===== src/rtl/line_pkg.sv =====
// Shared types and constants for the line_extractor block: coordinate widths,
// FSM states, result record and the default key colour.
package line_pkg;

    localparam int XW = 11;
    localparam int YW = 10;

    localparam logic [7:0] KEY_R_DEF = 8'd222;
    localparam logic [7:0] KEY_G_DEF = 8'd222;
    localparam logic [7:0] KEY_B_DEF = 8'd0;

    // Row counter saturates instead of wrapping.
    localparam logic [YW-1:0] ROW_MAX = '1;

    typedef enum logic [1:0] {IDLE, ARMED, SCAN, REPORT} lx_state_t;

    typedef struct packed {
        logic [XW-1:0] x_start;
        logic [XW-1:0] x_end;
        logic [YW-1:0] y_start;
        logic [YW-1:0] y_end;
        logic [YW-1:0] row_count;
        logic          found;
    } lx_result_t;

endpackage


===== src/rtl/line_extractor_if.sv =====
// Raster/colour stream plus start/done result bundle for line_extractor.
// The mono result only exists when LINEEXT_MONO_EN is defined.
interface line_extractor_if;
    import line_pkg::*;

    logic          start;
    logic [XW-1:0] x_cnt;
    logic [YW-1:0] y_cnt;
    logic          x_period;
    logic          y_period;
    logic [7:0]    red;
    logic [7:0]    green;
    logic [7:0]    blue;

    logic          busy;
    logic          done;
    logic          found;
    logic [XW-1:0] x_start;
    logic [XW-1:0] x_end;
    logic [YW-1:0] y_start;
    logic [YW-1:0] y_end;
    logic [YW-1:0] row_count;
`ifdef LINEEXT_MONO_EN
    logic          mono;

    modport master (output start, x_cnt, y_cnt, x_period, y_period, red, green, blue,
                    input  busy, done, found, x_start, x_end, y_start, y_end, row_count, mono);
    modport slave  (input  start, x_cnt, y_cnt, x_period, y_period, red, green, blue,
                    output busy, done, found, x_start, x_end, y_start, y_end, row_count, mono);
`else
    modport master (output start, x_cnt, y_cnt, x_period, y_period, red, green, blue,
                    input  busy, done, found, x_start, x_end, y_start, y_end, row_count);
    modport slave  (input  start, x_cnt, y_cnt, x_period, y_period, red, green, blue,
                    output busy, done, found, x_start, x_end, y_start, y_end, row_count);
`endif

endinterface


===== src/rtl/line_extractor_pix_delay.sv =====
// pix_delay: fixed-depth shift register aligning raster counts with pixel colour.
// Latency DEPTH cycles (DEPTH=0 is a wire); no backpressure, advances every cycle.
module pix_delay #(
    parameter int WIDTH = 1,
    parameter int DEPTH = 1
) (
    input  logic             clk,
    input  logic             reset,
    input  logic [WIDTH-1:0] din,
    output logic [WIDTH-1:0] dout
);

    generate
        if (DEPTH == 0) begin : g_pass
            assign dout = din;
        end else begin : g_shift
            logic [WIDTH-1:0] sr [DEPTH];

            always_ff @(posedge clk or posedge reset) begin
                if (reset) begin
                    for (int i = 0; i < DEPTH; i++) sr[i] <= '0;
                end else begin
                    sr[0] <= din;
                    for (int i = 1; i < DEPTH; i++) sr[i] <= sr[i-1];
                end
            end

            assign dout = sr[DEPTH-1];
        end
    endgenerate

endmodule


===== src/rtl/line_extractor.sv =====
// line_extractor: captures one full frame and reports first/last key-colour row edges.
// Latency: done PIX_LAT+1 cycles after raw counts hit frame end; no backpressure (start while busy is dropped).
// Build option LINEEXT_MONO_EN adds the mono (edges non-decreasing) result.
module line_extractor
    import line_pkg::*;
#(
    parameter int         H_TOTAL = 1056,
    parameter int         V_TOTAL = 525,
    parameter int         PIX_LAT = 2,
    parameter logic [7:0] KEY_R   = KEY_R_DEF,
    parameter logic [7:0] KEY_G   = KEY_G_DEF,
    parameter logic [7:0] KEY_B   = KEY_B_DEF
) (
    input  logic             clk,
    input  logic             reset,
    line_extractor_if.slave  bus
);

    localparam int            DW     = XW + YW + 2;
    localparam logic [XW-1:0] X_LAST = XW'(H_TOTAL - 1);
    localparam logic [YW-1:0] Y_LAST = YW'(V_TOTAL - 1);

    logic [DW-1:0] d_in, d_out;
    logic [XW-1:0] dx;
    logic [YW-1:0] dy;
    logic          dx_period, dy_period;

    assign d_in = {bus.x_cnt, bus.y_cnt, bus.x_period, bus.y_period};

    pix_delay #(.WIDTH(DW), .DEPTH(PIX_LAT)) u_pix_delay (
        .clk   (clk),
        .reset (reset),
        .din   (d_in),
        .dout  (d_out)
    );

    assign {dx, dy, dx_period, dy_period} = d_out;

    logic dact, match, frame_first, frame_last;

    assign dact        = dx_period & dy_period;
    assign match       = dact & (bus.red == KEY_R) & (bus.green == KEY_G) & (bus.blue == KEY_B);
    assign frame_first = (dx == '0) && (dy == '0);
    assign frame_last  = (dx == X_LAST) && (dy == Y_LAST);

    lx_state_t  state, state_nxt;
    lx_result_t scr, scr_nxt, res;
    logic       row_hit, row_hit_nxt;
    logic       capture;
`ifdef LINEEXT_MONO_EN
    logic          mono_scr, mono_scr_nxt, mono_res;
    logic [XW-1:0] prev_edge, prev_edge_nxt;
`endif

    always_comb begin
        state_nxt   = state;
        scr_nxt     = scr;
        row_hit_nxt = row_hit;
        capture     = 1'b0;
`ifdef LINEEXT_MONO_EN
        mono_scr_nxt  = mono_scr;
        prev_edge_nxt = prev_edge;
`endif
        case (state)
            IDLE: begin
                if (bus.start) state_nxt = ARMED;
            end
            ARMED: begin
                // The (0,0) pixel itself belongs to the frame, so it is scanned on this cycle too.
                if (frame_first) begin
                    state_nxt   = SCAN;
                    scr_nxt     = '0;
                    row_hit_nxt = 1'b0;
                    capture     = 1'b1;
`ifdef LINEEXT_MONO_EN
                    mono_scr_nxt = 1'b1;
`endif
                end
            end
            SCAN: begin
                capture = 1'b1;
                if (frame_last) state_nxt = REPORT;
            end
            REPORT: begin
                state_nxt = IDLE;
            end
        endcase

        if (capture) begin
            if (dx == '0) row_hit_nxt = 1'b0;
            if (match && !row_hit_nxt) begin
                row_hit_nxt = 1'b1;
`ifdef LINEEXT_MONO_EN
                if ((scr_nxt.row_count != '0) && (dx < prev_edge)) mono_scr_nxt = 1'b0;
                prev_edge_nxt = dx;
`endif
                if (scr_nxt.row_count == '0) begin
                    scr_nxt.x_start = dx;
                    scr_nxt.y_start = dy;
                end
                scr_nxt.x_end = dx;
                scr_nxt.y_end = dy;
                scr_nxt.found = 1'b1;
                if (scr_nxt.row_count != ROW_MAX) scr_nxt.row_count = scr_nxt.row_count + YW'(1);
            end
        end
    end

    // Results are published on entry to REPORT so they are valid alongside done.
    always_ff @(posedge clk or posedge reset) begin
        if (reset) begin
            state   <= IDLE;
            scr     <= '0;
            row_hit <= 1'b0;
            res     <= '0;
`ifdef LINEEXT_MONO_EN
            mono_scr  <= 1'b0;
            prev_edge <= '0;
            mono_res  <= 1'b0;
`endif
        end else begin
            state   <= state_nxt;
            scr     <= scr_nxt;
            row_hit <= row_hit_nxt;
            if (state == SCAN && frame_last) res <= scr_nxt;
`ifdef LINEEXT_MONO_EN
            mono_scr  <= mono_scr_nxt;
            prev_edge <= prev_edge_nxt;
            if (state == SCAN && frame_last) mono_res <= mono_scr_nxt;
`endif
        end
    end

    assign bus.busy      = (state != IDLE);
    assign bus.done      = (state == REPORT);
    assign bus.found     = res.found;
    assign bus.x_start   = res.x_start;
    assign bus.x_end     = res.x_end;
    assign bus.y_start   = res.y_start;
    assign bus.y_end     = res.y_end;
    assign bus.row_count = res.row_count;
`ifdef LINEEXT_MONO_EN
    assign bus.mono      = mono_res;
`endif

endmodule

===== src/flat_wrapper.sv =====
// flat-port wrapper written by rule: the top's interface ports become plain ports
module line_extractor_flat import line_pkg::*;
#(
    parameter int         H_TOTAL = 1056,
    parameter int         V_TOTAL = 525,
    parameter int         PIX_LAT = 2,
    parameter logic [7:0] KEY_R   = KEY_R_DEF,
    parameter logic [7:0] KEY_G   = KEY_G_DEF,
    parameter logic [7:0] KEY_B   = KEY_B_DEF
)
  (clk, reset, bus_start, bus_x_cnt, bus_y_cnt, bus_x_period, bus_y_period, bus_red, bus_green, bus_blue, bus_busy, bus_done, bus_found, bus_x_start, bus_x_end, bus_y_start, bus_y_end, bus_row_count);
  line_extractor_if bus_i ();
  input  logic clk;
  input  logic reset;
  input wire logic [$bits(bus_i.start)-1:0] bus_start;
  input wire logic [$bits(bus_i.x_cnt)-1:0] bus_x_cnt;
  input wire logic [$bits(bus_i.y_cnt)-1:0] bus_y_cnt;
  input wire logic [$bits(bus_i.x_period)-1:0] bus_x_period;
  input wire logic [$bits(bus_i.y_period)-1:0] bus_y_period;
  input wire logic [$bits(bus_i.red)-1:0] bus_red;
  input wire logic [$bits(bus_i.green)-1:0] bus_green;
  input wire logic [$bits(bus_i.blue)-1:0] bus_blue;
  output wire logic [$bits(bus_i.busy)-1:0] bus_busy;
  output wire logic [$bits(bus_i.done)-1:0] bus_done;
  output wire logic [$bits(bus_i.found)-1:0] bus_found;
  output wire logic [$bits(bus_i.x_start)-1:0] bus_x_start;
  output wire logic [$bits(bus_i.x_end)-1:0] bus_x_end;
  output wire logic [$bits(bus_i.y_start)-1:0] bus_y_start;
  output wire logic [$bits(bus_i.y_end)-1:0] bus_y_end;
  output wire logic [$bits(bus_i.row_count)-1:0] bus_row_count;
  assign bus_i.start = bus_start;
  assign bus_i.x_cnt = bus_x_cnt;
  assign bus_i.y_cnt = bus_y_cnt;
  assign bus_i.x_period = bus_x_period;
  assign bus_i.y_period = bus_y_period;
  assign bus_i.red = bus_red;
  assign bus_i.green = bus_green;
  assign bus_i.blue = bus_blue;
  assign bus_busy = bus_i.busy;
  assign bus_done = bus_i.done;
  assign bus_found = bus_i.found;
  assign bus_x_start = bus_i.x_start;
  assign bus_x_end = bus_i.x_end;
  assign bus_y_start = bus_i.y_start;
  assign bus_y_end = bus_i.y_end;
  assign bus_row_count = bus_i.row_count;
  line_extractor #(.H_TOTAL(H_TOTAL), .V_TOTAL(V_TOTAL), .PIX_LAT(PIX_LAT), .KEY_R(KEY_R), .KEY_G(KEY_G), .KEY_B(KEY_B)) u_core (.clk(clk), .reset(reset), .bus(bus_i));
endmodule

===== config.mk =====
export PLATFORM = ihp-sg13g2
export DESIGN_NAME = line_extractor_flat
export DESIGN_NICKNAME = d
export VERILOG_FILES = /design/src/rtl/line_pkg.sv /design/src/rtl/line_extractor_if.sv /design/src/rtl/line_extractor_pix_delay.sv /design/src/rtl/line_extractor.sv /design/src/flat_wrapper.sv
export SDC_FILE = /design/constraint.sdc
export NUM_CORES = 1
export LEC_CHECK = 0
export ABC_AREA = 1
export BUFFER_PORTS_ARGS = -buffer_cell sg13g2_buf_2
export CORE_UTILIZATION = 51
export CTS_BUF_LIST = sg13g2_buf_8 sg13g2_buf_16
export CTS_CLUSTER_DIAMETER = 50
export DETAILED_ROUTE_END_ITERATION = 6
export PLACE_DENSITY = 0.78
export SETUP_SLACK_MARGIN = 0.2
export SLEW_MARGIN = 20
export SYNTH_ARGS = -nofsm -noshare
export SYNTH_HDL_FRONTEND = slang
export SYNTH_SLANG_ARGS = --single-unit

===== constraint.sdc =====
create_clock -name clk -period 3.5 [get_ports clk]
set_input_delay 0.7 -clock clk [delete_from_list [all_inputs] [get_ports clk]]
set_output_delay 0.7 -clock clk [all_outputs]
set_load 0.03 [all_outputs]

===== ihp-sg13g2_excerpts/config.mk =====
# Excerpt of ihp-sg13g2/config.mk
# A value set with ?= is a default, which the design's own settings replace.
export DONT_USE_CELLS += \
sg13g2_lgcp_1 \
sg13g2_sighold \
sg13g2_slgcp_1 \
sg13g2_dfrbp_2
export IO_PLACER_V ?= Metal2
export IO_PLACER_H ?= Metal3
export MIN_ROUTING_LAYER    ?= Metal2
export MAX_ROUTING_LAYER    ?= Metal5

===== ihp-sg13g2_excerpts/tech.lef =====
# Excerpt of ihp-sg13g2/lef/sg13g2_tech.lef
LAYER Metal1
  TYPE ROUTING ;
  DIRECTION HORIZONTAL ;
  PITCH 0.42 ;
  WIDTH 0.16 ;
END Metal1
LAYER Metal2
  TYPE ROUTING ;
  DIRECTION VERTICAL ;
  PITCH 0.48 ;
  WIDTH 0.20 ;
END Metal2
LAYER Metal3
  TYPE ROUTING ;
  DIRECTION HORIZONTAL ;
  PITCH 0.42 ;
  WIDTH 0.20 ;
END Metal3
LAYER Metal4
  TYPE ROUTING ;
  DIRECTION VERTICAL ;
  PITCH 0.48 ;
  WIDTH 0.20 ;
END Metal4
LAYER Metal5
  TYPE ROUTING ;
  DIRECTION HORIZONTAL ;
  PITCH 0.42 ;
  WIDTH 0.20 ;
END Metal5
# Excerpt of ihp-sg13g2/lef/sg13g2_stdcell.lef
SITE CoreSite
  CLASS CORE ;
  SIZE 0.48 BY 3.78 ;
END CoreSite

===== ihp-sg13g2_excerpts/setRC.tcl =====
# Excerpt of ihp-sg13g2/setRC.tcl
# Resistance in kohm and capacitance in pF, per um of wire. Final timing uses extracted values instead.
set_layer_rc -layer Metal2 -resistance 2.53519E-03 -capacitance 1.69121E-04
set_layer_rc -layer Metal3 -resistance 1.54329E-03 -capacitance 1.82832E-04
set_layer_rc -layer Metal4 -resistance 6.31424E-04 -capacitance 1.66454E-04
set_layer_rc -layer Metal5 -resistance 6.84051E-04 -capacitance 8.57431E-05
set_wire_rc -signal -resistance 2.07259E-03 -capacitance 1.73072E-04
set_wire_rc -clock -resistance 2.48603E-03 -capacitance 1.44812E-04

===== ihp-sg13g2_excerpts/cells.lib =====
/* Parts of the Liberty data used for synthesis and timing (excerpt, values as in the source). It
   holds, for a selection of cell families, the type with the most total area after synthesis (run
   1). Some cells of the worst setup path after layout (run 1) are included. Some of that path's
   arcs have their delay table, with only the index points near the path's slews and loads. Further
   tables are examples, with their first few index points only. Other cells, attributes and tables
   are omitted. */
/* ihp-sg13g2/lib/sg13g2_stdcell_typ_1p20V_25C.lib */
library (sg13g2_stdcell_typ_1p20V_25C) {
  delay_model : table_lookup;
  capacitive_load_unit (1,pf);
  leakage_power_unit : "1pW";
  time_unit : "1ns";
  voltage_unit : "1V";
  nom_temperature : 25;
  nom_voltage : 1.2;
  operating_conditions (sg13g2_stdcell_typ_1p20V_25C) {
    process : 1;
    temperature : 25;
    voltage : 1.2;
  }
  power_lut_template (POWER_7x7ds1) {
    variable_1 : input_transition_time;
    variable_2 : total_output_net_capacitance;
  }
  lu_table_template (TIMING_DELAY_7x7ds1) {
    variable_1 : input_net_transition;
    variable_2 : total_output_net_capacitance;
  }
  power_lut_template (passive_POWER_7x1ds1) {
    variable_1 : input_transition_time;
  }
  cell (sg13g2_buf_1) {
    area : 7.2576;
    pin (X) {
      direction : "output";
      function : "A";
      timing () {
        related_pin : "A";
        timing_sense : positive_unate;
        timing_type : combinational;
        cell_rise (TIMING_DELAY_7x7ds1) {
          index_1 ("0.0966, 0.174, 0.3294, 0.6408");
          index_2 ("0.001, 0.0234, 0.039, 0.0648");
          values ( \
            "0.0829743, 0.149228, 0.192875, 0.26469", \
            "0.103788, 0.170779, 0.214343, 0.286279", \
            "0.132908, 0.202704, 0.246186, 0.317797", \
            "0.172056, 0.249008, 0.292117, 0.363637" \
          );
        }
      }
    }
    pin (A) {
      direction : "input";
      capacitance : 0.00226339;
      rise_capacitance : 0.00229273;
      fall_capacitance : 0.00223405;
    }
  }
  cell (sg13g2_dfrbpq_1) {
    area : 48.9888;
    cell_leakage_power : 510.516;
    pin (Q) {
      direction : "output";
      function : "IQ";
      timing () {
        related_pin : "CLK";
        timing_sense : non_unate;
        timing_type : rising_edge;
        cell_fall (TIMING_DELAY_7x7ds1) {
          index_1 ("0.0186, 0.0966");
          index_2 ("0.001, 0.0234, 0.039");
          values ( \
            "0.154285, 0.209118, 0.243731", \
            "0.191894, 0.246853, 0.281603" \
          );
        }
      }
    }
    pin (CLK) {
      direction : "input";
      capacitance : 0.00276968;
      rise_capacitance : 0.00296935;
      fall_capacitance : 0.00253673;
      internal_power () {
        rise_power (passive_POWER_7x1ds1) {
          index_1 ("0.0186, 0.0966");
          values ( \
            "0.0110468, 0.0106605" \
          );
        }
      }
    }
    pin (D) {
      direction : "input";
      capacitance : 0.00141962;
      rise_capacitance : 0.00140953;
      fall_capacitance : 0.00142972;
    }
    pin (RESET_B) {
      direction : "input";
      capacitance : 0.00508666;
      rise_capacitance : 0.00509659;
      fall_capacitance : 0.00507838;
    }
    ff (IQ,IQN) {
      clear : "RESET_B'";
      clocked_on : "CLK";
      next_state : "D";
    }
  }
  cell (sg13g2_nand2_1) {
    area : 7.2576;
    cell_leakage_power : 81.2456;
    pin (Y) {
      direction : "output";
      function : "!(A*B)";
      timing () {
        related_pin : "A";
        timing_sense : negative_unate;
        timing_type : combinational;
        cell_rise (TIMING_DELAY_7x7ds1) {
          index_1 ("0.0186, 0.0966, 0.174");
          index_2 ("0.001, 0.0234");
          values ( \
            "0.022718, 0.0868603", \
            "0.0437056, 0.129513", \
            "0.0541793, 0.163308" \
          );
        }
      }
      internal_power () {
        related_pin : "B";
        rise_power (POWER_7x7ds1) {
          index_1 ("0.0186, 0.0966");
          index_2 ("0.001, 0.0234, 0.039");
          values ( \
            "0.00191815, 0.00206323, 0.00203896", \
            "0.00176814, 0.00192937, 0.00193448" \
          );
        }
      }
    }
    pin (A) {
      direction : "input";
      capacitance : 0.00288593;
      rise_capacitance : 0.00292764;
      fall_capacitance : 0.00284422;
    }
    pin (B) {
      direction : "input";
      capacitance : 0.00297812;
      rise_capacitance : 0.00309603;
      fall_capacitance : 0.0028602;
    }
  }
  cell (sg13g2_nor2_1) {
    area : 7.2576;
    cell_leakage_power : 82.9235;
    pin (Y) {
      direction : "output";
      function : "!(A+B)";
      timing () {
        related_pin : "B";
        timing_sense : negative_unate;
        timing_type : combinational;
        cell_rise (TIMING_DELAY_7x7ds1) {
          index_1 ("0.0186, 0.0966, 0.174");
          index_2 ("0.001, 0.0234, 0.039, 0.0648, 0.108");
          values ( \
            "0.0354437, 0.167884, 0.257977, 0.406183, 0.654438", \
            "0.0583183, 0.203188, 0.293381, 0.442158, 0.690831", \
            "0.0706742, 0.236449, 0.327929, 0.476635, 0.725244" \
          );
        }
      }
    }
    pin (A) {
      direction : "input";
      capacitance : 0.00304068;
      rise_capacitance : 0.00301218;
      fall_capacitance : 0.00306918;
    }
    pin (B) {
      direction : "input";
      capacitance : 0.00291906;
      rise_capacitance : 0.00299277;
      fall_capacitance : 0.00284534;
    }
  }
}

=== Word level (Yosys, flattened, before mapping) ===
Index checks and enable logic that the tools add are counted.

* Register bits after elaboration: 155
* Input bits: 50
* Word-level logic and storage cells: 63

* Add/subtract/negate cells: 1
* Equality and inequality tests: 11
* Muxes and demuxes: 19
* Bitwise logic cells: 4
* Reductions and logical operators: 12

{| class="wikitable"
|+ Operators by type and width
! cell !! number
|-
| 2-to-1 mux 53 bit || 4
|-
| zero test 10 bit || 2
|-
| 2-to-1 mux 10 bit || 2
|-
| equality test 8 bit (second input constant) || 2
|-
| equality test 11 bit (second input constant) || 1
|-
| zero test 11 bit || 1
|-
| 2-to-1 mux 11 bit || 1
|-
| adder 10 x 1 -> 10 bit (second input constant) || 1
|-
| equality test 10 bit (second input constant) || 1
|-
| inequality test 10 bit (second input constant) || 1
|-
| zero test 8 bit || 1
|-
| one-hot mux 2 bit (4 select lines) || 1
|-
| 2-to-1 mux 1 bit || 7
|-
| 2-to-1 mux 2 bit || 3
|-
| bitwise AND 1 bit || 4
|-
| equality test 2 bit (second input constant) || 2
|-
| logical AND 1 bit || 4
|-
| inequality test 2 x 1 -> 1 bit (second input constant) || 2
|-
| AND reduction 3 bit || 1
|-
| equality test 2 x 1 -> 1 bit (second input constant) || 1
|-
| zero test 2 bit || 1
|-
| inequality test 2 bit (second input constant) || 1
|-
| one-hot mux 1 bit (2 select lines) || 1
|-
| nonzero test 2 bit || 1
|-
| zero test 1 bit || 1
|}

=== Depth between registers and ports, before layout ===
Gate-level depths: netlist (run 1).

* Depth after elaboration: 10
* Depth in mapped cells: 14
* Depth with buffers taken out: 14

=== Cells and area by module ===
Synthesis (run 1) repeated with hierarchy kept, for this count alone.

* Cells, all modules: 699
* Area, all modules: 11951.5 µm²

{| class="wikitable"
|+ Modules (own cells, without submodules)
! module !! times used !! cells an instance !! area each (µm²) !! sequential area each (µm²)
|-
| line_extractor || 1 || 629 || 9523.8 || 5339.8
|-
| pix_delay || 1 || 70 || 2427.7 || 2253.5
|}

=== Worst setup path after synthesis (run 1) ===
Ideal clock, no wire load.

* Path kind: input to register
* Start point: input port bus_blue[3]
* End point: register u_core.res, in the netlist u_core.bus.row_count[6]
* Arrival: 1.657 ns
* Data required time: 3.374 ns
* Setup slack: 1.717 ns
* Cell stages on the path: 12
* Buffers on the path: 0
* Cells stage by stage: nor2_1 nor2b_1 nand2_1 nor2_1 nand2_1 nor2_1 nand2_2 nor3_2 nand2_2 xnor2_1 nor2_1 o21ai_1

* Cells in the longest elaborated chain, start to end: 5

{| class="wikitable"
|+ Ends and longest elaborated chain
! item !! line !! RTL
|-
| start: declaration || flat_wrapper.sv:22 || <nowiki>input wire logic [$bits(bus_i.blue)-1:0] bus_blue;</nowiki>
|-
| zero test 8 bit || line_extractor.sv:42 || <nowiki>assign match = dact & (bus.red == KEY_R) & (bus.green == KEY_G) & (bus.blue == KEY_B);</nowiki>
|-
| bitwise AND 1 bit || line_extractor.sv:42 ||
|-
| logical AND 1 bit || line_extractor.sv:91 || <nowiki>if (match && !row_hit_nxt) begin</nowiki>
|-
| 2-to-1 mux 53 bit || line_extractor.sv:91 ||
|-
| 2-to-1 mux 53 bit || line_extractor.sv:89 || <nowiki>if (capture) begin</nowiki>
|-
| end signal: assignment || line_extractor.sv:125 || <nowiki>if (state == SCAN && frame_last) res <= scr_nxt;</nowiki>
|-
| end: declaration || line_extractor.sv:47 || <nowiki>lx_result_t scr, scr_nxt, res;</nowiki>
|}

No other way between the ends.
A chain may end at the register's enable or synchronous reset.

=== Use of the excerpt's cells after synthesis (run 1) ===
{| class="wikitable"
|+ Cells by type
! cell type !! number !! area of all instances (µm²)
|-
| dfrbpq_1 || 155 || 7593.3
|-
| nand2_1 || 184 || 1335.4
|-
| nor2_1 || 60 || 435.5
|-
| buf_1 || 16 || 116.1
|-
| other types (19) || 268 || 2369.6
|-
| all cells || 683 || 11849.8
|}

=== Slew, load and delay along the final worst setup path (run 1) ===
Extracted parasitics: loads include the wires, and delays are computed at the effective capacitance, not at the whole load.

* Path kind: register to register
* Clock arrival at the launching flip-flop: 0.3673 ns

{| class="wikitable"
|+ Arc by arc
! cell type !! arc !! edges !! input wire delay (ns) !! input slew (ns) !! load capacitance (pF) !! arc delay (ns)
|-
| dfrbpq_1 || CLK to Q || rise to fall || 0.0000 || 0.0253 || 0.0282 || 0.2226
|-
| nor2_1 || A to Y || fall to rise || 0.0007 || 0.0923 || 0.0038 || 0.0813
|-
| nand3_1 || B to Y || rise to fall || 0.0000 || 0.0585 || 0.0168 || 0.1651
|-
| nor2_1 || B to Y || fall to rise || 0.0004 || 0.1599 || 0.0124 || 0.1508
|-
| nand3_1 || B to Y || rise to fall || 0.0002 || 0.1358 || 0.0083 || 0.1370
|-
| buf_1 || A to X || fall to fall || 0.0001 || 0.0997 || 0.0429 || 0.1861
|-
| buf_1 || A to X || fall to fall || 0.0001 || 0.1378 || 0.0330 || 0.1748
|-
| nand2_1 || A to Y || fall to rise || 0.0006 || 0.1086 || 0.0227 || 0.1319
|-
| nand4_1 || A to Y || rise to fall || 0.0002 || 0.1134 || 0.0040 || 0.1127
|-
| nor2_1 || B to Y || fall to rise || 0.0000 || 0.0932 || 0.0396 || 0.2949
|-
| buf_1 || A to X || rise to rise || 0.0008 || 0.3351 || 0.0352 || 0.2360
|-
| buf_1 || A to X || rise to rise || 0.0008 || 0.1502 || 0.0387 || 0.2066
|-
| nand3_1 || B to Y || rise to fall || 0.0006 || 0.1634 || 0.0057 || 0.1271
|-
| nand2_1 || B to Y || fall to rise || 0.0001 || 0.0901 || 0.0085 || 0.0769
|-
| nand2_1 || A to Y || rise to fall || 0.0001 || 0.0583 || 0.0046 || 0.0585
|-
| nand2_1 || A to Y || fall to rise || 0.0000 || 0.0548 || 0.0032 || 0.0397
|}

* Arrival: 2.7741 ns
* Data required time: 3.7505 ns
* Setup slack: 0.9764 ns

==> metrics, run 1 <==
status finished, violations left; violated checks fanout limit; via density per instance 6.03; CTS tree built; H-tree Lvls 5; Synth cell types 23; Critical Path Fanout Max 8; worst hold margin 0.189 ns; root buf cell buf_8; DRT antenna net count 0; Max-Cap Viols 0; most frequent cells in the layout 184 x nand2_1, 155 x dfrbpq_1, 104 x buf_2; Post-Syn Area per Cell 17.3 sq um; number of clock sinks 155; CP Capture Type flop; 1st-pass router iterations 4; area of the die 35100 sq um; PwrDens 305 nW/um^2; setup violators final 0; clock-pin slew on the worst setup and hold paths 0.03 ns; prevailing post-synth register cell dfrbpq_1; Max VDD drop 4.65 mV; CP Data Required Time 3.75 ns; Setup Skew 0.00630 ns; placement-stage cell area 13000 sq um; crit path launch type flop; RSZ-0062 raised after global routing no; final hold vios 0; die height 187 microns; storage element area 7590 sq um; commonest non-fill, non-tap cell in the layout nand2_1; Setup TNS 0 ns; Layout area overhead 22.5%; Max Freq 0.396 GHz; Compound-Gate Fraction of Synth Area 3.67%; synthesized flop and latch total 155; post-CTS setup buffers 0; Tap Count 0; worst slew pin tran 0.343 ns; largest net degree at the start of global routing 17; Final min period 2.52 ns; Critical Path AT 2.77 ns; fraction of layout cells with a size suffix above 1 18.6%; XOR/XNOR share of the synthesized area 0.245%; final slew viol count 0; Routed WL 22500 microns; largest family of logic cells by synthesized area simple AND/OR/NAND/NOR gates; number of port buffers 104; # rows 39; Post-Syn Area 11800 sq um; Post-CTS Hold Fix Bufs 0; initial core utilization 52.8%; vias in the first global route 5438; simple-gate area share of the yosys netlist 25.0%; Placed Cells 818; worst skew pair latency 0.37 ns; Ant. Diodes 0; via count 5260; DR WL/cell 25.8 microns; relative slew slack 86.3%; non-filler cells, final 872; mux cell area share after synthesis 1.68%; Post-route DRC 0; leakage 0.595 uW; sequential fraction of the synthesis area 64.1%; GRT overflow 0; Hold WC Path Type flop to flop; Cells after Synth 683; hpwl dp 16800 microns; layout net count 919; Final Cycle Share 72.1%; clock buffer depth 3; max-fanout violation count 1; gr usage total 8.79%; Design Area, Final 14500 sq um; initial antenna violation count 0; Die W 187 microns; # IOs 105; # fillers 1083; final RePlAce weighted congestion 0.539; CTS buffer count 49; Resized Gates After CTS 0; global-route wire length before repair 36400 microns; Core Area 22400 sq um; 1st-iter DRT viols 312; WS Path Type flop to flop; Ys Warns 1; post-synthesis net count 733; area of the multi-input gates 3630 sq um; Core Util, Final 64.7%
-- critical path, cell delays in order (launching register included) --
cell and delay (ns):
dfrbpq_1 0.22, nor2_1 0.08, nand3_1 0.17, nor2_1 0.15, nand3_1 0.14, buf_1 0.19
buf_1 0.17, nand2_1 0.13, nand4_1 0.11, nor2_1 0.29, buf_1 0.24, buf_1 0.21
nand3_1 0.13, nand2_1 0.08, nand2_1 0.06, nand2_1 0.04
-- metrics by stage --
stage	total power, uW	worst slack, ns
finish	4420	0.976
global route	4540	0.733
CTS	4440	1.02
detailed placement	2490	0.990
global placement	2490	1.11
floorplan	2440	1.25
-- metal layers --
metal   up-vias  track usage (%)  wire length (microns)
Metal5        -                0                      5
Metal4        2            0.188                    755
Metal3      126             13.0                   9300
Metal2     2469             23.2                  12400
Metal1     2663                -                      -
-- cell usage after synthesis (4+ instances only) --
cell type | instances | share of area [%]
nand2_1 | 184 | 11
dfrbpq_1 | 155 | 64
inv_1 | 73 | 3.4
nand3_1 | 62 | 4.7
nor2_1 | 60 | 3.7
o21ai_1 | 30 | 2.3
nor2b_1 | 27 | 2.1
a21oi_1 | 18 | 1.4
buf_1 | 16 | 0.98
mux2_1 | 11 | 1.7
nand4_1 | 9 | 0.83
buf_2 | 6 | 0.46
nor3_1 | 6 | 0.46
nand2_2 | 5 | 0.46
buf_4 | 4 | 0.49
nand2b_1 | 4 | 0.31
-- logic make-up (layout without fill, tap and decap cells) --
kind of cell	count (synthesis)	after routing
simple gates	368	368
xor+xnor	2	2
buf+inv	99	288
compound gates	48	48
mux	11	11
flops	155	155
-- area by class of cell --
cell class                 instances  area share (%)
clock buffer                      49            10.4
clock inverter                     5           0.188
inverter                          73            2.75
multi-input combinational        429            25.0
sequential                       155            52.3
timing repair buffer             161            9.35
-- power breakdown --
part	internal, uW	switching [uW]
clock	1360	586
combinational	38.2	70.1
sequential	2350	17.3
total	3750	674
-- path summary, 6_finish.rpt --
| check | from | endpoint | slack (ns) | depth (start not counted) |
|---|---|---|---|---|
| min reg2reg | u_core.u_pix_delay.g_shift.sr[25] | u_core.u_pix_delay.dout[2] | 0.19 | 0 |
| min in group asynchronous | reset | u_core.bus.y_end[7] | 0.58 | 2 |
| min | u_core.u_pix_delay.g_shift.sr[25] | u_core.u_pix_delay.dout[2] | 0.19 | 0 |
| max reg2reg | u_core.u_pix_delay.dout[2] | u_core.bus.y_start[7] | 0.98 | 15 |
| max | u_core.u_pix_delay.dout[2] | u_core.bus.y_start[7] | 0.98 | 15 |
| max in group asynchronous | reset | u_core.u_pix_delay.dout[8] | 2.10 | 6 |
-- state kept, by name (all words and copies together), names as in the netlist, 10 cells and up --
register                       flops
u_core.u_pix_delay.dout           23
u_core.bus.row_count              10
u_core.bus.x_start                11
u_core.bus.y_start                10
u_core.scr                        53
u_core.bus.x_end                  11
u_core.u_pix_delay.g_shift.sr     23
u_core.bus.y_end                  10
Power figures use the tool's default switching activity.
==> inputs of run 2 (changes only) <==
--- a/config.mk
+++ b/config.mk
@@ -5,13 +5,13 @@
 export SDC_FILE = /design/constraint.sdc
 export NUM_CORES = 1
 export LEC_CHECK = 0
-export ABC_AREA = 1
+export ABC_AREA = 0
 export BUFFER_PORTS_ARGS = -buffer_cell sg13g2_buf_2
-export CORE_UTILIZATION = 51
+export CORE_UTILIZATION = 50
 export CTS_BUF_LIST = sg13g2_buf_8 sg13g2_buf_16
 export CTS_CLUSTER_DIAMETER = 50
 export DETAILED_ROUTE_END_ITERATION = 6
-export PLACE_DENSITY = 0.78
+export PLACE_DENSITY = 0.77
 export SETUP_SLACK_MARGIN = 0.2
 export SLEW_MARGIN = 20
 export SYNTH_ARGS = -nofsm -noshare
==> constraint.sdc (replaced) <==
create_clock -name clk -period 2.3 [get_ports clk]
set_input_delay 0.46 -clock clk [delete_from_list [all_inputs] [get_ports clk]]
set_output_delay 0.46 -clock clk [all_outputs]
set_load 0.03 [all_outputs]
==> metrics, run 2 <==
status finished, violations left; violated checks fanout limit; sequential fraction of the synthesis area 66.5%; Cell Chain, Critical Path nor4_2 > nand4_1 > buf_1 > or4_1 > a221oi_1 > buf_8 > buf_2 > buf_1 > nand2_1 > o21ai_1; Psw 975 uW; DRT antenna net count 0; final hold vios 0; layout net count 815; fraction of layout cells with a size suffix above 1 21.7%; final worst slack 0.377 ns; Min-Delay Path Depth 1; post-CTS setup buffers 0; CTS tree built; crit-path max cell delay 0.26 ns; Final min period 1.92 ns; number of clock sinks 155; via count 4698; CP Data Required Time 2.53 ns; largest net degree at the start of global routing 17; Critical Path Fanout Max 8; dpl ws 0.242 ns; Setup TNS 0 ns; Max-Cap Viols 0; gr usage total 7.95%; setup violators final 0; Setup Skew 0.00990 ns; CTS buffer count 49; most frequent cells in the layout 155 x dfrbpq_1, 143 x nand2_1, 111 x buf_2; worst slew pin tran 0.348 ns; hpwl dp 15300 microns; CP max stage cell or4_1; Cells after Synth 573; initial core utilization 51.4%; max-fanout violation count 1; Reg power frac 54.2%; Critical Path AT 2.16 ns; Post-route DRC 0; leakage 0.622 uW; global-route wire length before repair 31400 microns; Max VDD drop 10.7 mV; PwrDens 479 nW/um^2; fraction of power consumed by combinational cells 1.9%; WS Path Type flop to flop; prevailing post-synth register cell dfrbpq_1; Endpoint, Worst Hold u_core.u_pix_delay.g_shift.sr[30]; GRT overflow 0; reg2reg end u_core.scr[48]; critical path's most frequent cell buf_1; hold_sp bus_y_cnt[5]; initial antenna violation count 0; Tap Count 0; share of the synthesized area in the top cell type 66.5%; RSZ-0062 raised after global routing no; relative slew slack 86.1%; number of port buffers 104; max reg flops 53; Clk pwr share 43.9%; Routed WL 20300 microns; clock buffer depth 3; # fillers 1065; # rows 39; Synth cell types 32; DR WL/cell 26.5 microns; Max Freq 0.520 GHz; internal power contribution 5720 uW; root buf cell buf_8; die height 186 microns; area of the die 34700 sq um; 1st-iter DRT viols 260; Ys Warns 1; # IOs 105; Core Area 22200 sq um; via density per instance 6.12; Layout area overhead 22.2%; Ant. Diodes 0; Pwr Total 6690 uW; worst r2r src u_core.u_pix_delay.dout[21]; 1st-pass router iterations 4; Worst R2R Path Depth 10; Resized Gates After CTS 0; final RePlAce weighted congestion 0.525; Post-Syn Area per Cell 19.9 sq um; Final Cycle Share 83.6%; CP Capture Type flop; H-tree Lvls 5; most frequent cell after synthesis dfrbpq_1; post-synthesis net count 623; Post-CTS Hold Fix Bufs 0; commonest non-fill, non-tap cell in the layout dfrbpq_1; worst skew pair latency 0.37 ns; crit path launch type flop; synth cell count leaders 155 x dfrbpq_1, 143 x nand2_1, 71 x o21ai_1, 31 x inv_1, 22 x nor3_1; r2r setup slk 0.38 ns; Hold WC Path Type input pin to flop; Core Util, Final 62.9%; switching part of the total 14.6%; Post-Syn Area 11400 sq um; vias in the first global route 4800; top cell type by total area after synthesis dfrbpq_1; final slew viol count 0; top cells by area, synth dfrbpq_1 66%, nand2_1 9.1%, o21ai_1 5.6%; Most flops, register u_core.scr; synthesized flop and latch total 155; Die W 186 microns; clock-pin slew on the worst setup and hold paths 0.02 ns
## run 2: cell count changes in the layout (fill, tap and decap cells not counted), moves of 5 or more
cell	previous run	this run
nand3_1	62	5
nor2_1	60	7
inv_1	77	35
nand2_1	184	143
o21ai_1	30	71
nor2b_1	27	3
nor3_1	6	22
and2_1	2	15
buf_1	57	69
buf_2	104	111
a22oi_1	0	5
nand2_2	5	0
or4_1	0	5
## run 2: area by class of cell
type / instances / area (sq um) / area share, %
repair buffers: 181 / 1530 / 11.0
clock inverters: 5 / 27.2 / 0.195
multi-input cells: 347 / 3140 / 22.5
inverters: 31 / 171 / 1.22
clock buffers: 49 / 1500 / 10.8
flip-flops and latches: 155 / 7590 / 54.4
## run 2: layer usage
metal / vias up / GRT usage (%) / routed length (microns)
Metal5: - / 0 / 0
Metal4: 0 / 0.0129 / 527
Metal3: 128 / 13.0 / 9310
Metal2: 2141 / 19.4 / 10500
Metal1: 2429 / - / -
## run 2: worst max path at each step
stage                                           start               end  cells after the start
after floorplan                                 reset  u_core.bus.found                      1
after global placement                    bus_blue[0]    u_core.scr[48]                     10
after detailed placement                  bus_blue[0]    u_core.scr[48]                     10
after CTS                 u_core.u_pix_delay.dout[18]    u_core.scr[48]                     10
after global routing      u_core.u_pix_delay.dout[18]    u_core.scr[48]                     10
final                     u_core.u_pix_delay.dout[21]    u_core.scr[48]                     10
## run 2: power groups by stage
stage / clock network, uW / registers, uW / logic (uW)
after floorplan: 0 / 3650 / 64.7
after global placement: 0 / 3650 / 122
after detailed placement: 0 / 3650 / 127
after CTS: 2960 / 3620 / 127
after global routing: 3080 / 3630 / 140
final: 2940 / 3620 / 127
## run 2: cells by family after synthesis
group,after synthesis,synth area share (%)
AOI/OAI and AO/OA,102,8.40
xor gates and xnor gates,3,0.381
buffers and inverters,71,6.07
DFF,155,66.5
muxes,9,1.43
and+or+nand+nor,233,17.3
## run 2: metrics by stage
step,instance area [sq um],instances,hold WS (ns)
final,14000,768,0.179
after CTS,14000,768,0.161
after floorplan,11400,573,0.184
after detailed placement,12400,714,0.184
after global routing,14000,768,0.143
after global placement,12400,714,0.184
## run 2: critical path, delay by kind of cell (launching register included)
kind / cells / cell delay [ns]
flops: 1 / 0.20
simple gates: 4 / 0.74
compound gates: 2 / 0.24
buf+inv: 4 / 0.61
==> inputs of run 3 (changes only) <==
--- a/config.mk
+++ b/config.mk
@@ -7,11 +7,11 @@
 export LEC_CHECK = 0
 export ABC_AREA = 0
 export BUFFER_PORTS_ARGS = -buffer_cell sg13g2_buf_2
-export CORE_UTILIZATION = 50
+export CORE_UTILIZATION = 53
 export CTS_BUF_LIST = sg13g2_buf_8 sg13g2_buf_16
 export CTS_CLUSTER_DIAMETER = 50
 export DETAILED_ROUTE_END_ITERATION = 6
-export PLACE_DENSITY = 0.77
+export PLACE_DENSITY = 0.78
 export SETUP_SLACK_MARGIN = 0.2
 export SLEW_MARGIN = 20
 export SYNTH_ARGS = -nofsm -noshare
==> constraint.sdc (replaced) <==
create_clock -name clk -period 1.95 [get_ports clk]
set_input_delay 0.39 -clock clk [delete_from_list [all_inputs] [get_ports clk]]
set_output_delay 0.39 -clock clk [all_outputs]
set_load 0.03 [all_outputs]
==> metrics, run 3 (synthesis gave the netlist of run 2 again) <==
violated checks fanout limit; 1st-pass router iterations 4; crit-path max cell delay 0.21 ns; leakage 0.543 uW; layout net count 822; Core Util, Final 67.3%; Post-CTS Hold Fix Bufs 0; final worst slack 0.300 ns; commonest non-fill, non-tap cell in the layout dfrbpq_1; hpwl dp 15200 microns; 1st-iter DRT viols 292; CP Depth 10; CTS buffer count 49; Routed WL 20400 microns; # rows 38; Ant. Diodes 0; area of the die 33100 sq um; worst skew pair latency 0.36 ns; Post-route DRC 0; switching part of the total 14.5%; Max Freq 0.606 GHz; Reg power frac 54.2%; PwrDens 558 nW/um^2; Critical Path Fanout Max 8; WS Path Type flop to flop; Min-Delay Path Depth 1; setup violators final 0; CTS tree built; Critical Path AT 1.88 ns; gr usage total 8.52%; count of buffer and inverter cells on the critical path 4; initial antenna violation count 0; Layout area overhead 23.8%; CP Capture Type flop; dpl ws 0.0565 ns; via count 4766; final RePlAce weighted congestion 0.514; CP Data Required Time 2.18 ns; crit path launch type flop; top layer used by detailed routing Metal5; Cell Chain, Critical Path nor4_2 > nand4_1 > or4_1 > buf_4 > a221oi_1 > buf_2 > buf_8 > buf_1 > nand2_1 > o21ai_1; status finished, violations left; # IOs 105; Crit path max-delay family simple AND/OR/NAND/NOR gates; Metal3 WL 9280 microns; max-fanout violation count 1; clock buffer depth 3; fraction of layout cells with a size suffix above 1 23.1%; final slew viol count 0; placement-stage cell area 12600 sq um; die height 182 microns; Max VDD drop 9.66 mV; root buf cell buf_8; initial core utilization 54.3%; Tap Count 0; final hold vios 0; relative slew slack 86.3%; RSZ-0062 raised after global routing yes; Metal4 Wirelength 917 microns; Final Cycle Share 84.6%; largest net degree at the start of global routing 17; max reg flops 53; Design Area, Final 14100 sq um; Pwr Total 7890 uW; most frequent cells in the layout 155 x dfrbpq_1, 142 x nand2_1, 112 x buf_2; CP max stage cell dfrbpq_1; global-route wire length before repair 32700 microns; Die W 182 microns; H-tree Lvls 5; Hold WC Path Type input pin to flop; via density per instance 6.15; Max-Cap Viols 0; Most flops, register u_core.scr; clock-pin slew on the worst setup and hold paths 0.02 ns; number of port buffers 104; Clk pwr share 43.8%; Worst R2R Path Depth 10; worst slew pin tran 0.344 ns; internal power contribution 6750 uW; Setup Skew 0.00636 ns; Final min period 1.65 ns; Psw 1140 uW; Metal2 wire length 10200 microns; fraction of power consumed by combinational cells 2.0%; vias in the first global route 5019; # fillers 960; DRT antenna net count 0; DR WL/cell 26.4 microns; Setup TNS 0 ns; number of clock sinks 155; Core Area 21000 sq um; GRT overflow 0
[run 3: area by class of cell]
type / instances / area (sq um) / share of cell area (%)
clock buffers: 49 / 1500 / 10.6
flip-flops and latches: 155 / 7590 / 53.7
multi-input cells: 347 / 3160 / 22.3
inverters: 31 / 174 / 1.23
clock inverters: 5 / 27.2 / 0.192
repair buffers: 188 / 1690 / 11.9
[run 3: layer usage]
metal | GRT usage [%] | vias to the layer above
Metal5 | 0 | -
Metal4 | 0.272 | 2
Metal3 | 13.7 | 130
Metal2 | 20.9 | 2196
Metal1 | - | 2438
[run 3: path summary, 6_finish.rpt]
check | slack (ns) | start | end
worst max-delay path | 0.30 | u_core.u_pix_delay.dout[18] | u_core.scr[33]
worst min-delay path | 0.12 | bus_x_cnt[3] | u_core.u_pix_delay.g_shift.sr[38]
worst max register to register | 0.30 | u_core.u_pix_delay.dout[18] | u_core.scr[33]
worst min register to register | 0.19 | u_core.u_pix_delay.g_shift.sr[30] | u_core.u_pix_delay.dout[7]
max in group asynchronous | 1.14 | reset | u_core.bus.x_end[3]
min in group asynchronous | 0.28 | reset | u_core.u_pix_delay.g_shift.sr[28]
[run 3: timing repair]
action / in CTS / in global routing
pin swaps: 0 / 3
gates resized for setup: 1 / 5
endpoints found under the hold margin: 0 / 0
endpoints found under the setup margin: 3 / 78
setup buffers: 0 / 2
[run 3: power by group through the flow]
stage / sequential [uW] / clock (uW) / combinational [uW]
2_1_floorplan: 4300 / 0 / 76.4
3_3_place_gp: 4300 / 0 / 147
3_5_place_dp: 4310 / 0 / 153
4_1_cts: 4270 / 3490 / 154
5_1_grt: 4280 / 3660 / 172
6_report: 4280 / 3460 / 155
[run 3: stage by stage]
stage / hold slack, ns / instances
floorplan: 0.184 / 573
global placement: 0.184 / 719
detailed placement: 0.184 / 719
CTS: 0.0990 / 773
global route: 0.0845 / 775
finish: 0.119 / 775
